==> src/rtl/clk_div_ctrl.sv <==
// clk_div_ctrl: glitch-free run-time divider for the video/sample clock.
// Start/stop and ratio changes only land on period boundaries.
module clk_div_ctrl #(
   parameter int          CNT_W        = 8,
   parameter int unsigned DEFAULT_HALF = 5
) (
   input  logic             ref_clock,
   input  logic             reset,
   input  logic             run,
   input  logic             cfg_valid,
   input  logic [CNT_W-1:0] cfg_half_div,
   output logic             cfg_ready,
   output logic             cfg_applied,
   output logic             clk_out,
   output logic             rise_stb,
   output logic             active,
   output logic [CNT_W-1:0] half_active
);

   typedef enum logic [1:0] {
      IDLE      = 2'd0,
      RUN       = 2'd1,
      STOP_PEND = 2'd2
   } state_t;

   localparam logic [CNT_W-1:0] ONE  = CNT_W'(1);
   localparam logic [CNT_W-1:0] DEFH = CNT_W'(DEFAULT_HALF);

   state_t           state;
   logic [CNT_W-1:0] cnt;
   logic             pend_vld;
   logic [CNT_W-1:0] pend_val;

   logic             acc;
   logic [CNT_W-1:0] cfg_clamp;
   logic             term;
   logic             fall_term;
   logic             do_apply;
   logic [CNT_W-1:0] apply_val;

   // Handshake, clamping and period-boundary detection.
   always_comb begin
      acc       = cfg_valid & cfg_ready;
      cfg_clamp = (cfg_half_div == '0) ? ONE : cfg_half_div;
      term      = (cnt == (half_active - ONE));
      fall_term = term & clk_out & (state != IDLE);
      apply_val = pend_vld ? pend_val : cfg_clamp;
      do_apply  = 1'b0;
      if (state == IDLE)
         do_apply = pend_vld;
      else if (fall_term)
         do_apply = pend_vld | acc;
   end

   // Controller FSM with all outputs registered.
   always_ff @(posedge ref_clock or posedge reset) begin
      if (reset) begin
         state       <= IDLE;
         cnt         <= '0;
         clk_out     <= 1'b0;
         rise_stb    <= 1'b0;
         cfg_applied <= 1'b0;
         active      <= 1'b0;
         half_active <= DEFH;
         pend_vld    <= 1'b0;
         pend_val    <= '0;
         cfg_ready   <= 1'b1;
      end else begin
         rise_stb    <= 1'b0;
         cfg_applied <= 1'b0;

         if (do_apply) begin
            half_active <= apply_val;
            cfg_applied <= 1'b1;
            pend_vld    <= 1'b0;
            cfg_ready   <= 1'b1;
         end else if (acc) begin
            pend_vld  <= 1'b1;
            pend_val  <= cfg_clamp;
            cfg_ready <= 1'b0;
         end

         unique case (state)
            IDLE: begin
               cnt     <= '0;
               clk_out <= 1'b0;
               if (run) begin
                  state  <= RUN;
                  active <= 1'b1;
               end
            end
            RUN: begin
               if (!run && !clk_out) begin
                  state  <= IDLE;
                  active <= 1'b0;
                  cnt    <= '0;
               end else if (term) begin
                  cnt <= '0;
                  if (clk_out) begin
                     clk_out <= 1'b0;
                     if (!run) begin
                        state  <= IDLE;
                        active <= 1'b0;
                     end
                  end else begin
                     clk_out  <= 1'b1;
                     rise_stb <= 1'b1;
                  end
               end else begin
                  cnt <= cnt + ONE;
                  if (!run)
                     state <= STOP_PEND;
               end
            end
            STOP_PEND: begin
               if (term) begin
                  cnt     <= '0;
                  clk_out <= 1'b0;
                  state   <= IDLE;
                  active  <= 1'b0;
               end else begin
                  cnt <= cnt + ONE;
               end
            end
            default: begin
               state   <= IDLE;
               active  <= 1'b0;
               cnt     <= '0;
               clk_out <= 1'b0;
            end
         endcase
      end
   end

endmodule

==> config.mk <==
export PLATFORM = ihp-sg13g2
export DESIGN_NAME = clk_div_ctrl
export DESIGN_NICKNAME = d
export VERILOG_FILES = /design/src/rtl/clk_div_ctrl.sv
export SDC_FILE = /design/constraint.sdc
export NUM_CORES = 1
export LEC_CHECK = 0
export BUFFER_PORTS_ARGS = -buffer_cell sg13g2_buf_4
export CORE_MARGIN = 17
export CORE_UTILIZATION = 46
export CTS_CLUSTER_SIZE = 8
export DETAILED_ROUTE_END_ITERATION = 10
export PLACE_DENSITY = 0.67
export REMOVE_ABC_BUFFERS = 1
export SLEW_MARGIN = 20
export SYNTH_ARGS = -nofsm -noshare
export SYNTH_HDL_FRONTEND = slang
export SYNTH_SLANG_ARGS = --single-unit
==> constraint.sdc <==
create_clock -name ref_clock -period 3.91 [get_ports ref_clock]
set_clock_uncertainty 0.2 [all_clocks]
set_input_delay 0.782 -clock ref_clock [delete_from_list [all_inputs] [get_ports ref_clock]]
set_output_delay 0.782 -clock ref_clock [all_outputs]
set_load 0.005 [all_outputs]
==> results of run 1 <==
-- worst max-delay path, cell delays in order (launching register included) --
cell and delay (ps):
dfrbpq_1 240, nand2b_2 160, nor4_2 160, a21o_1 110, a221oi_1 170, and2_1 170, a221oi_1 590, mux2_1 290
-- cell families after synthesis --
group / count (synthesis)
simple gates: 58
compound gates: 40
flops: 32
buf+inv: 26
mux: 24
xor+xnor: 12
-- worst max-delay path by stage --
stage          cells past startpoint                      end                        from  slack (ps)
2_1_floorplan                      7  pend_val[0]$_DFFE_PP0P_                   cfg_valid        1720
3_3_place_gp                       8  pend_val[5]$_DFFE_PP0P_                   cfg_valid        1640
3_5_place_dp                       8  pend_val[7]$_DFFE_PP0P_                   cfg_valid        1530
4_1_cts                            7  pend_val[7]$_DFFE_PP0P_  half_active[1]$_DFFE_PP0P_        1650
5_1_grt                            7  pend_val[3]$_DFFE_PP0P_  half_active[1]$_DFFE_PP0P_        1510
6_report                           7  pend_val[7]$_DFFE_PP0P_  half_active[1]$_DFFE_PP0P_        1680
-- area by class of cell --
| type | count | share of cell area |
|---|---|---|
| timing repair buffer | 32 | 0.108 |
| multi-input combinational | 134 | 0.411 |
| sequential | 32 | 0.416 |
| inverter | 21 | 0.0303 |
| clock buffer | 9 | 0.0347 |
-- power groups by stage --
stage | clock network, uW | logic [uW] | registers, uW
after floorplan | 0 | 227 | 636
after global placement | 0 | 327 | 650
after detailed placement | 0 | 338 | 656
after CTS | 161 | 342 | 651
after global routing | 174 | 376 | 663
final | 156 | 341 | 651
-- sequential cells by signal, indices dropped and copies added (netlist names) --
name / cells
cfg_applied: 1
pend_val: 8
state: 2
active: 1
rise_stb: 1
clk_out: 1
pend_vld: 1
cfg_ready: 1
half_active: 8
cnt: 8
-- routing by layer --
metal / vias up / wire, microns / global-route usage
Metal5: - / 9 / 0
Metal4: 4 / 227 / 0.00439
Metal3: 42 / 2300 / 0.0843
Metal2: 642 / 2850 / 0.146
Metal1: 757 / - / -
-- per-stage QoR --
step	utilization	hold slack (ps)	worst slack, ps
after floorplan	-	72.1	1720
after global placement	0.545	78.6	1640
after detailed placement	0.545	89.8	1530
after CTS	0.565	99.8	1650
after global routing	0.565	113	1510
final	0.565	98.5	1680
-- layout by cell type, fill, tap and decap left out, drive strengths merged --
master	count
nor2	16
a21o	4
nor3	5
and4	2
nand3b	1
nand2	9
a21oi	10
a221oi	3
buf	41
a22oi	8
inv	21
nand3	6
mux2	24
nor4	2
o21ai	15
dfrbpq	32
and2	2
and3	1
nor2b	7
xor2	4
nand2b	4
xnor2	8
or2	3
==> results.sh, run 1 <==
export IMPL_status="finished, final reports clean"
export IMPL_synth_compound_area_frac=0.125
export IMPL_synth_comb_area_leader="simple AND/OR/NAND/NOR gates"
export IMPL_drv_fanout=0
export IMPL_grt_overflow_total=0
export IMPL_firstDrtPassIters=4
export IMPL_r2r_start="half_active[1]$_DFFE_PP0P_"
export IMPL_slew_headroom=0.714
export IMPL_n_antenna_cell=0
export IMPL_synthCells=192
export IMPL_dpl_cell_area_sq_um=3640
export IMPL_grt_pass1_wl_microns=8650
export IMPL_crit_arrival_ps=2130
export IMPL_routabilityCongestion=0.496
export IMPL_nWellTaps=0
export IMPL_whs_path_depth=2
export IMPL_design_die_area_sq_um=14000
export IMPL_initial_core_util=0.491
export IMPL_seqCellArea_sq_um=1570
export IMPL_multi_input_area_sq_um=1550
export IMPL_cp_required_ps=3810
export IMPL_clock_sinks=32
export IMPL_pin_count=25
export IMPL_synth_commonest_cells="dfrbpq_1 (32), mux2_1 (24), inv_1 (21), o21ai_1 (15), nor2_1 (14)"
export IMPL_antenna_found_initial=0
export IMPL_cts_hold_buf=0
export IMPL_cp_end_kind="register"
export IMPL_synthFlopType="dfrbpq_1"
export IMPL_swShare=0.249
export IMPL_cp_start_kind="register"
export IMPL_period_share=0.569
export IMPL_reg2reg_slack_ps=1680
export IMPL_h_tree_depth=3
export IMPL_root_buffer="buf_4"
export IMPL_max_freq_mhz=449
export IMPL_clkTransAtPathRegs_ps=40
export IMPL_hpwlAfterDp_microns=4230
export IMPL_fin_tns_setup_ps=0
export IMPL_synth_top_cell_area_share=0.479
export IMPL_final_layout_size_suffix_gt1_frac=0.167
export IMPL_synth_top_area_cell="dfrbpq_1"
export IMPL_die_width_microns=118
export IMPL_first_global_vias=1416
export IMPL_synth_distinct_cells=29
export IMPL_stdcell_count=228
export IMPL_r2r_cells=7
export IMPL_postCtsResizedCells=0
export IMPL_hold_start="active$_DFFE_PP0P_"
export IMPL_worst_slew_pin_slew_ps=718
export IMPL_yosysSeqAreaShare=0.479
export IMPL_switching_power_uw=285
export IMPL_power_uw=1150
export IMPL_postCtsSetupBuffers=0
export IMPL_path_class="register to register"
export IMPL_min_to="active$_DFFE_PP0P_"
export IMPL_yosysWarnings=1
export IMPL_drt_initial_drc_count=115
export IMPL_core_area_sq_um=6670
export IMPL_num_nets_final=242
export IMPL_n_fill_cell=351
export IMPL_finalSetupViolCount=0
export IMPL_clockBufferDepth=2
export IMPL_placed_cells=219
export IMPL_die_h_microns=118
export IMPL_grt_max_degree=9
export IMPL_wl_per_cell_microns=23.6
export IMPL_intPower_uw=862
export IMPL_synth_xor_area_frac=0.0532
export IMPL_route_detailed_drc=0
export IMPL_cts_made_buffers=9
export IMPL_cts_tree="built"
export IMPL_synthSimpleGateAreaFrac=0.162
export IMPL_fin_area_sq_um=3770
export IMPL_maxCapViolCount=0
export IMPL_synthMuxAreaShare=0.133
export IMPL_yosysMostFrequentCell="dfrbpq_1"
export IMPL_share_seq_of_total_power=0.567
export IMPL_rsz0062_at_grt="no"
export IMPL_min_period_ps=2230
export IMPL_synth_area_top_cells="dfrbpq_1 (48%), mux2_1 (13%), o21ai_1 (4.2%), xnor2_1 (3.5%), inv_1 (3.5%)"
export IMPL_port_buffer_count=24
export IMPL_power_density_nw_per_um2=305
export IMPL_p_leak_uw=0.207
export IMPL_power_frac_comb=0.297
export IMPL_ys_seq_elements=32
export IMPL_clkLatencyLatePin_ps=220
export IMPL_wl_microns=5380
export IMPL_rows=21
export IMPL_finalHoldViolCount=0
export IMPL_syn_to_final_growth_pct=15.0
export IMPL_vias=1445
export IMPL_grtUsageTotal=0.0566
export IMPL_power_frac_clock=0.136
export IMPL_drv_slew=0
export IMPL_avgViaCountPerCell=6.34
export IMPL_critPathMaxFanout=8
export IMPL_hold_class="register to register"
export IMPL_ant_nets=0
export IMPL_peakVddDrop_v=0.00239
export IMPL_rr_endpoint="pend_val[7]$_DFFE_PP0P_"
export IMPL_synth_area_sq_um=3270
export IMPL_postSynthAreaPerCell_sq_um=17.1
(Power assumes the default switching activity.)
==> run 2: changes to the inputs <==
==> constraint.sdc (replaced) <==
create_clock -name ref_clock -period 2.2 [get_ports ref_clock]
set_clock_uncertainty 0.2 [all_clocks]
set_input_delay 0.44 -clock ref_clock [delete_from_list [all_inputs] [get_ports ref_clock]]
set_output_delay 0.44 -clock ref_clock [all_outputs]
set_load 0.005 [all_outputs]
==> results.sh, run 2 (synthesis results as in run 1) <==
export IMPL_status="finished, final reports clean"
export IMPL_hpwlAfterDp_microns=4490
export IMPL_hold_class="register to register"
export IMPL_drv_slew=0
export IMPL_root_buffer="buf_4"
export IMPL_intPower_uw=1530
export IMPL_period_share=0.859
export IMPL_clockBufferDepth=2
export IMPL_final_layout_size_suffix_gt1_frac=0.170
export IMPL_crit_arrival_ps=1790
export IMPL_port_buffer_count=24
export IMPL_grt_pass1_wl_microns=9400
export IMPL_grt_util_metal2=0.155
export IMPL_die_h_microns=118
export IMPL_pin_count=25
export IMPL_use_metal4=0.00169
export IMPL_h_tree_depth=3
export IMPL_syn_to_final_growth_pct=15.5
export IMPL_drv_fanout=0
export IMPL_wl_per_cell_microns=24.9
export IMPL_rsz0062_at_grt="no"
export IMPL_routabilityCongestion=0.489
export IMPL_min_period_ps=1890
export IMPL_swShare=0.252
export IMPL_fin_tns_setup_ps=0
export IMPL_cp_end_kind="register"
export IMPL_cp_required_ps=2100
export IMPL_path_class="register to register"
export IMPL_grtUsageTotal=0.0619
export IMPL_use_metal3=0.0983
export IMPL_final_cell_mix="buf_4 (34), dfrbpq_1 (32), mux2_1 (24)"
export IMPL_worst_slew_pin_slew_ps=314
export IMPL_cts_made_buffers=9
export IMPL_critPathMaxFanout=8
export IMPL_grt_max_degree=9
export IMPL_grt_overflow_total=0
export IMPL_design_die_area_sq_um=14000
export IMPL_p_leak_uw=0.200
export IMPL_slew_headroom=0.875
export IMPL_first_global_vias=1503
export IMPL_peakVddDrop_v=0.00768
export IMPL_firstDrtPassIters=4
export IMPL_top_usage_layer="Metal2"
export IMPL_finalHoldViolCount=0
export IMPL_largestRegisters="cnt: 8 flops, half_active: 8 flops, pend_val: 8 flops"
export IMPL_power_frac_clock=0.134
export IMPL_wl_microns=5710
export IMPL_n_antenna_cell=0
export IMPL_cp_start_kind="register"
export IMPL_clock_sinks=32
export IMPL_initial_core_util=0.491
export IMPL_cts_hold_buf=0
export IMPL_switching_power_uw=515
export IMPL_clkTransAtPathRegs_ps=30
export IMPL_nWellTaps=0
export IMPL_antenna_found_initial=0
export IMPL_drt_initial_drc_count=96
export IMPL_num_nets_final=243
export IMPL_clkLatencyLatePin_ps=220
export IMPL_avgViaCountPerCell=6.32
export IMPL_die_width_microns=118
export IMPL_power_density_nw_per_um2=542
export IMPL_utilization=0.567
export IMPL_share_seq_of_total_power=0.568
export IMPL_ant_nets=0
export IMPL_power_uw=2050
export IMPL_rows=21
export IMPL_final_common_cell="buf_4"
export IMPL_cts_tree="built"
export IMPL_finalSetupViolCount=0
export IMPL_route_detailed_drc=0
export IMPL_max_freq_mhz=529
export IMPL_core_area_sq_um=6670
export IMPL_power_frac_comb=0.298
export IMPL_maxCapViolCount=0
export IMPL_vias=1448
==> run 2: cell count changes in the layout (fill, tap and decap cells not counted) <==
| cell | previous run | this run |
|---|---|---|
| buf_4 | 33 | 34 |
==> run 2: layout make-up <==
cell class,instances,area [sq um]
clock buffers,9,131
fillers,364,2890
inverters,21,114
multi-input cells,134,1550
flip-flops and latches,32,1570
repair buffers,33,421
==> run 2: critical path: stages (launching register included) <==
cell and delay (ps):
dfrbpq_1 240, nand2b_2 170, nor4_2 170, o21ai_1 90, a221oi_1 310, and2_1 210
a221oi_1 100, buf_4 140, mux2_1 140
==> run 2: worst paths after layout <==
check                                            from                      end  slack (ps)  cells past startpoint
hold / removal                     active$_DFFE_PP0P_       active$_DFFE_PP0P_         120                      2
hold reg to reg                    active$_DFFE_PP0P_       active$_DFFE_PP0P_         120                      2
max in group asynchronous                       reset         cnt[4]$_DFF_PP0_        1120                      3
setup / recovery           half_active[1]$_DFFE_PP0P_  pend_val[6]$_DFFE_PP0P_         310                      8
setup reg to reg           half_active[1]$_DFFE_PP0P_  pend_val[6]$_DFFE_PP0P_         310                      8
min in group asynchronous                       reset  pend_val[2]$_DFFE_PP0P_         390                      2
==> run 2: power groups by stage <==
| stage | Sequential [uW] | Clock [uW] | Combinational [uW] |
|---|---|---|---|
| 2_1_floorplan | 1130 | 0 | 404 |
| 3_3_place_gp | 1160 | 0 | 590 |
| 3_5_place_dp | 1170 | 0 | 605 |
| 4_1_cts | 1160 | 283 | 614 |
| 5_1_grt | 1190 | 310 | 676 |
| 6_report | 1160 | 275 | 611 |
==> run 2: metal layers <==
layer,vias up,wire [microns]
Metal1,762,-
Metal2,652,3080
Metal3,34,2490
Metal4,0,137
Metal5,-,0
==> run 2: metrics by stage <==
step	std cells	hold WS (ps)	cell area (sq um)	worst slack (ps)
after detailed placement	219	108	3640	6.65
after CTS	229	117	3780	320
after global routing	229	133	3780	175
final	229	115	3780	311
after floorplan	187	72.1	3230	337
after global placement	219	78.0	3640	160
==> run 2: what timing repair did <==
action / CTS / global route
resized for setup: 0 / 0
setup endpoints to repair: 2 / 0
setup buffers: 1 / 0
==> run 3: changes to the inputs <==
--- a/config.mk
+++ b/config.mk
@@ -5,11 +5,14 @@
 export SDC_FILE = /design/constraint.sdc
 export NUM_CORES = 1
 export LEC_CHECK = 0
+export ABC_AREA = 1
 export BUFFER_PORTS_ARGS = -buffer_cell sg13g2_buf_4
+export CORE_ASPECT_RATIO = 1.25
 export CORE_MARGIN = 17
 export CORE_UTILIZATION = 46
 export CTS_CLUSTER_SIZE = 8
 export DETAILED_ROUTE_END_ITERATION = 10
+export HOLD_SLACK_MARGIN = 0.02
 export PLACE_DENSITY = 0.67
 export REMOVE_ABC_BUFFERS = 1
 export SLEW_MARGIN = 20
==> results.sh, run 3 <==
export IMPL_status="finished, final reports clean"
export IMPL_firstDrtPassIters=4
export IMPL_multi_input_area_sq_um=1330
export IMPL_drv_fanout=0
export IMPL_hpwlAfterDp_microns=3810
export IMPL_largestRegisters="cnt: 8 flops, half_active: 8 flops, pend_val: 8 flops"
export IMPL_rsz0062_at_grt="no"
export IMPL_max_stage_delay_ps=240
export IMPL_maxCapViolCount=0
export IMPL_critPathMaxFanout=8
export IMPL_power_frac_clock=0.130
export IMPL_grt_pass1_wl_microns=7990
export IMPL_stdcell_count=258
export IMPL_reg2reg_slack_ps=460
export IMPL_die_width_microns=107
export IMPL_seqCellArea_sq_um=1570
export IMPL_postSynthAreaPerCell_sq_um=14.2
export IMPL_crit_arrival_ps=1640
export IMPL_ys_seq_elements=32
export IMPL_synthFlopType="dfrbpq_1"
export IMPL_postCtsSetupBuffers=0
export IMPL_num_nets_final=272
export IMPL_h_tree_depth=3
export IMPL_cp_slowest_cell="dfrbpq_1"
export IMPL_synth_area_sq_um=3090
export IMPL_swShare=0.281
export IMPL_yosysWarnings=1
export IMPL_initial_core_util=0.487
export IMPL_wl_microns=4870
export IMPL_yosysSeqAreaShare=0.507
export IMPL_yosysMostFrequentCell="nand2_1"
export IMPL_final_cell_mix="nand2_1 (57), buf_4 (33), dfrbpq_1 (32)"
export IMPL_power_density_nw_per_um2=598
export IMPL_synth_commonest_cells="nand2_1 (57), dfrbpq_1 (32), inv_1 (25), o21ai_1 (20)"
export IMPL_n_fill_cell=370
export IMPL_design_die_area_sq_um=13500
export IMPL_path_class="register to register"
export IMPL_clock_sinks=32
export IMPL_switching_power_uw=608
export IMPL_power_frac_comb=0.321
export IMPL_final_layout_size_suffix_gt1_frac=0.174
export IMPL_port_buffer_count=24
export IMPL_path_cells="nand3_1 -> nor2b_2 -> nand3_1 -> nand2_1 -> xnor2_1 -> nor2_2 -> nand3_1 -> nand2_1 -> nand2_2 -> buf_1 -> nand3_1 -> nand2_1"
export IMPL_synth_top_cell_area_share=0.507
export IMPL_cp_end_kind="register"
export IMPL_finalHoldViolCount=0
export IMPL_cts_tree="built"
export IMPL_p_leak_uw=0.186
export IMPL_drv_slew=0
export IMPL_fin_tns_setup_ps=0
export IMPL_drt_initial_drc_count=57
export IMPL_vias=1399
export IMPL_wl_per_cell_microns=18.9
export IMPL_intPower_uw=1550
export IMPL_routabilityCongestion=0.474
export IMPL_worst_slew_pin_slew_ps=370
export IMPL_cts_made_buffers=9
export IMPL_grtUsageTotal=0.0557
export IMPL_r2r_cells=12
export IMPL_rows=23
export IMPL_avgViaCountPerCell=5.42
export IMPL_placed_cells=249
export IMPL_peakVddDrop_v=0.00623
export IMPL_cts_hold_buf=0
export IMPL_synth_distinct_cells=22
export IMPL_grt_overflow_total=0
export IMPL_grt_max_degree=9
export IMPL_clockBufferDepth=2
export IMPL_hold_class="register to register"
export IMPL_slew_headroom=0.852
export IMPL_synthCells=218
export IMPL_share_seq_of_total_power=0.549
export IMPL_hold_start="pend_val[2]$_DFFE_PP0P_"
export IMPL_cp_required_ps=2100
export IMPL_n_antenna_cell=0
export IMPL_syn_to_final_growth_pct=16.7
export IMPL_whs_path_depth=2
export IMPL_finalSetupViolCount=0
export IMPL_core_area_sq_um=6340
export IMPL_cpMostUsedCell="nand3_1"
export IMPL_r2r_start="half_active[0]$_DFFE_PP1P_"
export IMPL_first_global_vias=1394
export IMPL_antenna_found_initial=0
export IMPL_max_freq_mhz=575
export IMPL_synth_area_top_cells="dfrbpq_1 (51%), nand2_1 (13%), o21ai_1 (5.9%), nand3_1 (5.0%), inv_1 (4.4%)"
export IMPL_final_common_cell="nand2_1"
export IMPL_clkTransAtPathRegs_ps=40
export IMPL_nWellTaps=0
export IMPL_cp_start_kind="register"
export IMPL_postCtsResizedCells=0
export IMPL_route_detailed_drc=0
export IMPL_clkLatencyLatePin_ps=220
export IMPL_die_h_microns=126
export IMPL_root_buffer="buf_4"
export IMPL_min_to="pend_val[2]$_DFFE_PP0P_"
export IMPL_period_share=0.790
export IMPL_synth_top_area_cell="dfrbpq_1"
export IMPL_pin_count=25
export IMPL_min_period_ps=1740
export IMPL_rr_endpoint="pend_val[3]$_DFFE_PP0P_"
export IMPL_ant_nets=0
run 3: changes by cell type in the layout (fill, tap and decap cells not counted), sizes merged, moves of 5 or more:
| cell | previous run | this run |
|---|---|---|
| inv | 21 | 27 |
| mux2 | 24 | 1 |
| nor2 | 16 | 21 |
| o21ai | 15 | 20 |
| xnor2 | 8 | 2 |
| a22oi | 8 | 0 |
| nand3 | 6 | 17 |
| nand2 | 9 | 61 |
run 3: worst max-delay path by stage:
stage | to | startpoint
floorplan | pend_val[0]$_DFFE_PP0P_ | cfg_valid
global placement | pend_val[4]$_DFFE_PP0P_ | half_active[1]$_DFFE_PP0P_
detailed placement | pend_val[1]$_DFFE_PP0P_ | half_active[0]$_DFFE_PP1P_
CTS | pend_val[1]$_DFFE_PP0P_ | half_active[1]$_DFFE_PP0P_
global route | pend_val[1]$_DFFE_PP0P_ | half_active[0]$_DFFE_PP1P_
finish | pend_val[3]$_DFFE_PP0P_ | half_active[0]$_DFFE_PP1P_
run 3: final cells by class:
cell class,instances,share of cell area
sequential,32,0.434
multi-input combinational,155,0.368
timing repair buffer,35,0.119
inverter,27,0.0427
clock buffer,9,0.0362
run 3: power groups by stage:
stage               sequential, uW  combinational, uW  clock [uW]
floorplan                     1170                449           0
global placement              1200                694           0
detailed placement            1200                700           0
CTS                           1190                702         294
global route                  1210                780         318
finish                        1190                692         281
run 3: cell families after synthesis:
kind of cell,count (synthesis),share of synthesized area
buffers and inverters,31,0.0640
flip-flops,32,0.507
AO/OA/AOI/OAI,28,0.0822
XOR/XNOR,4,0.0188
AND/OR/NAND/NOR,122,0.322
multiplexers,1,0.00587
run 3: through the flow:
stage / total power, uW / hold slack [ps] / cell area (sq um) / setup slack, ps / utilization
3_3_place_gp: 1890 / 75.9 / 3480 / 478 / 0.548
4_1_cts: 2190 / 89.3 / 3610 / 449 / 0.569
2_1_floorplan: 1620 / 65.6 / 3050 / 529 / -
3_5_place_dp: 1900 / 78.0 / 3480 / 461 / 0.548
5_1_grt: 2310 / 104 / 3610 / 257 / 0.569
6_report: 2160 / 88.3 / 3610 / 462 / 0.569
run 3: worst max-delay path, delay by kind of cell (launching register included):
family,cells,cell delay [ps]
XOR/XNOR,1,80
flip-flops,1,240
buffers and inverters,1,160
AND/OR/NAND/NOR,10,940
run 3: routing by layer:
| layer | GRT usage | up-vias | wire, microns |
|---|---|---|---|
| Metal1 | - | 803 | - |
| Metal2 | 0.148 | 572 | 2800 |
| Metal3 | 0.0807 | 24 | 1990 |
| Metal4 | 0 | 0 | 86 |
| Metal5 | 0 | - | 0 |
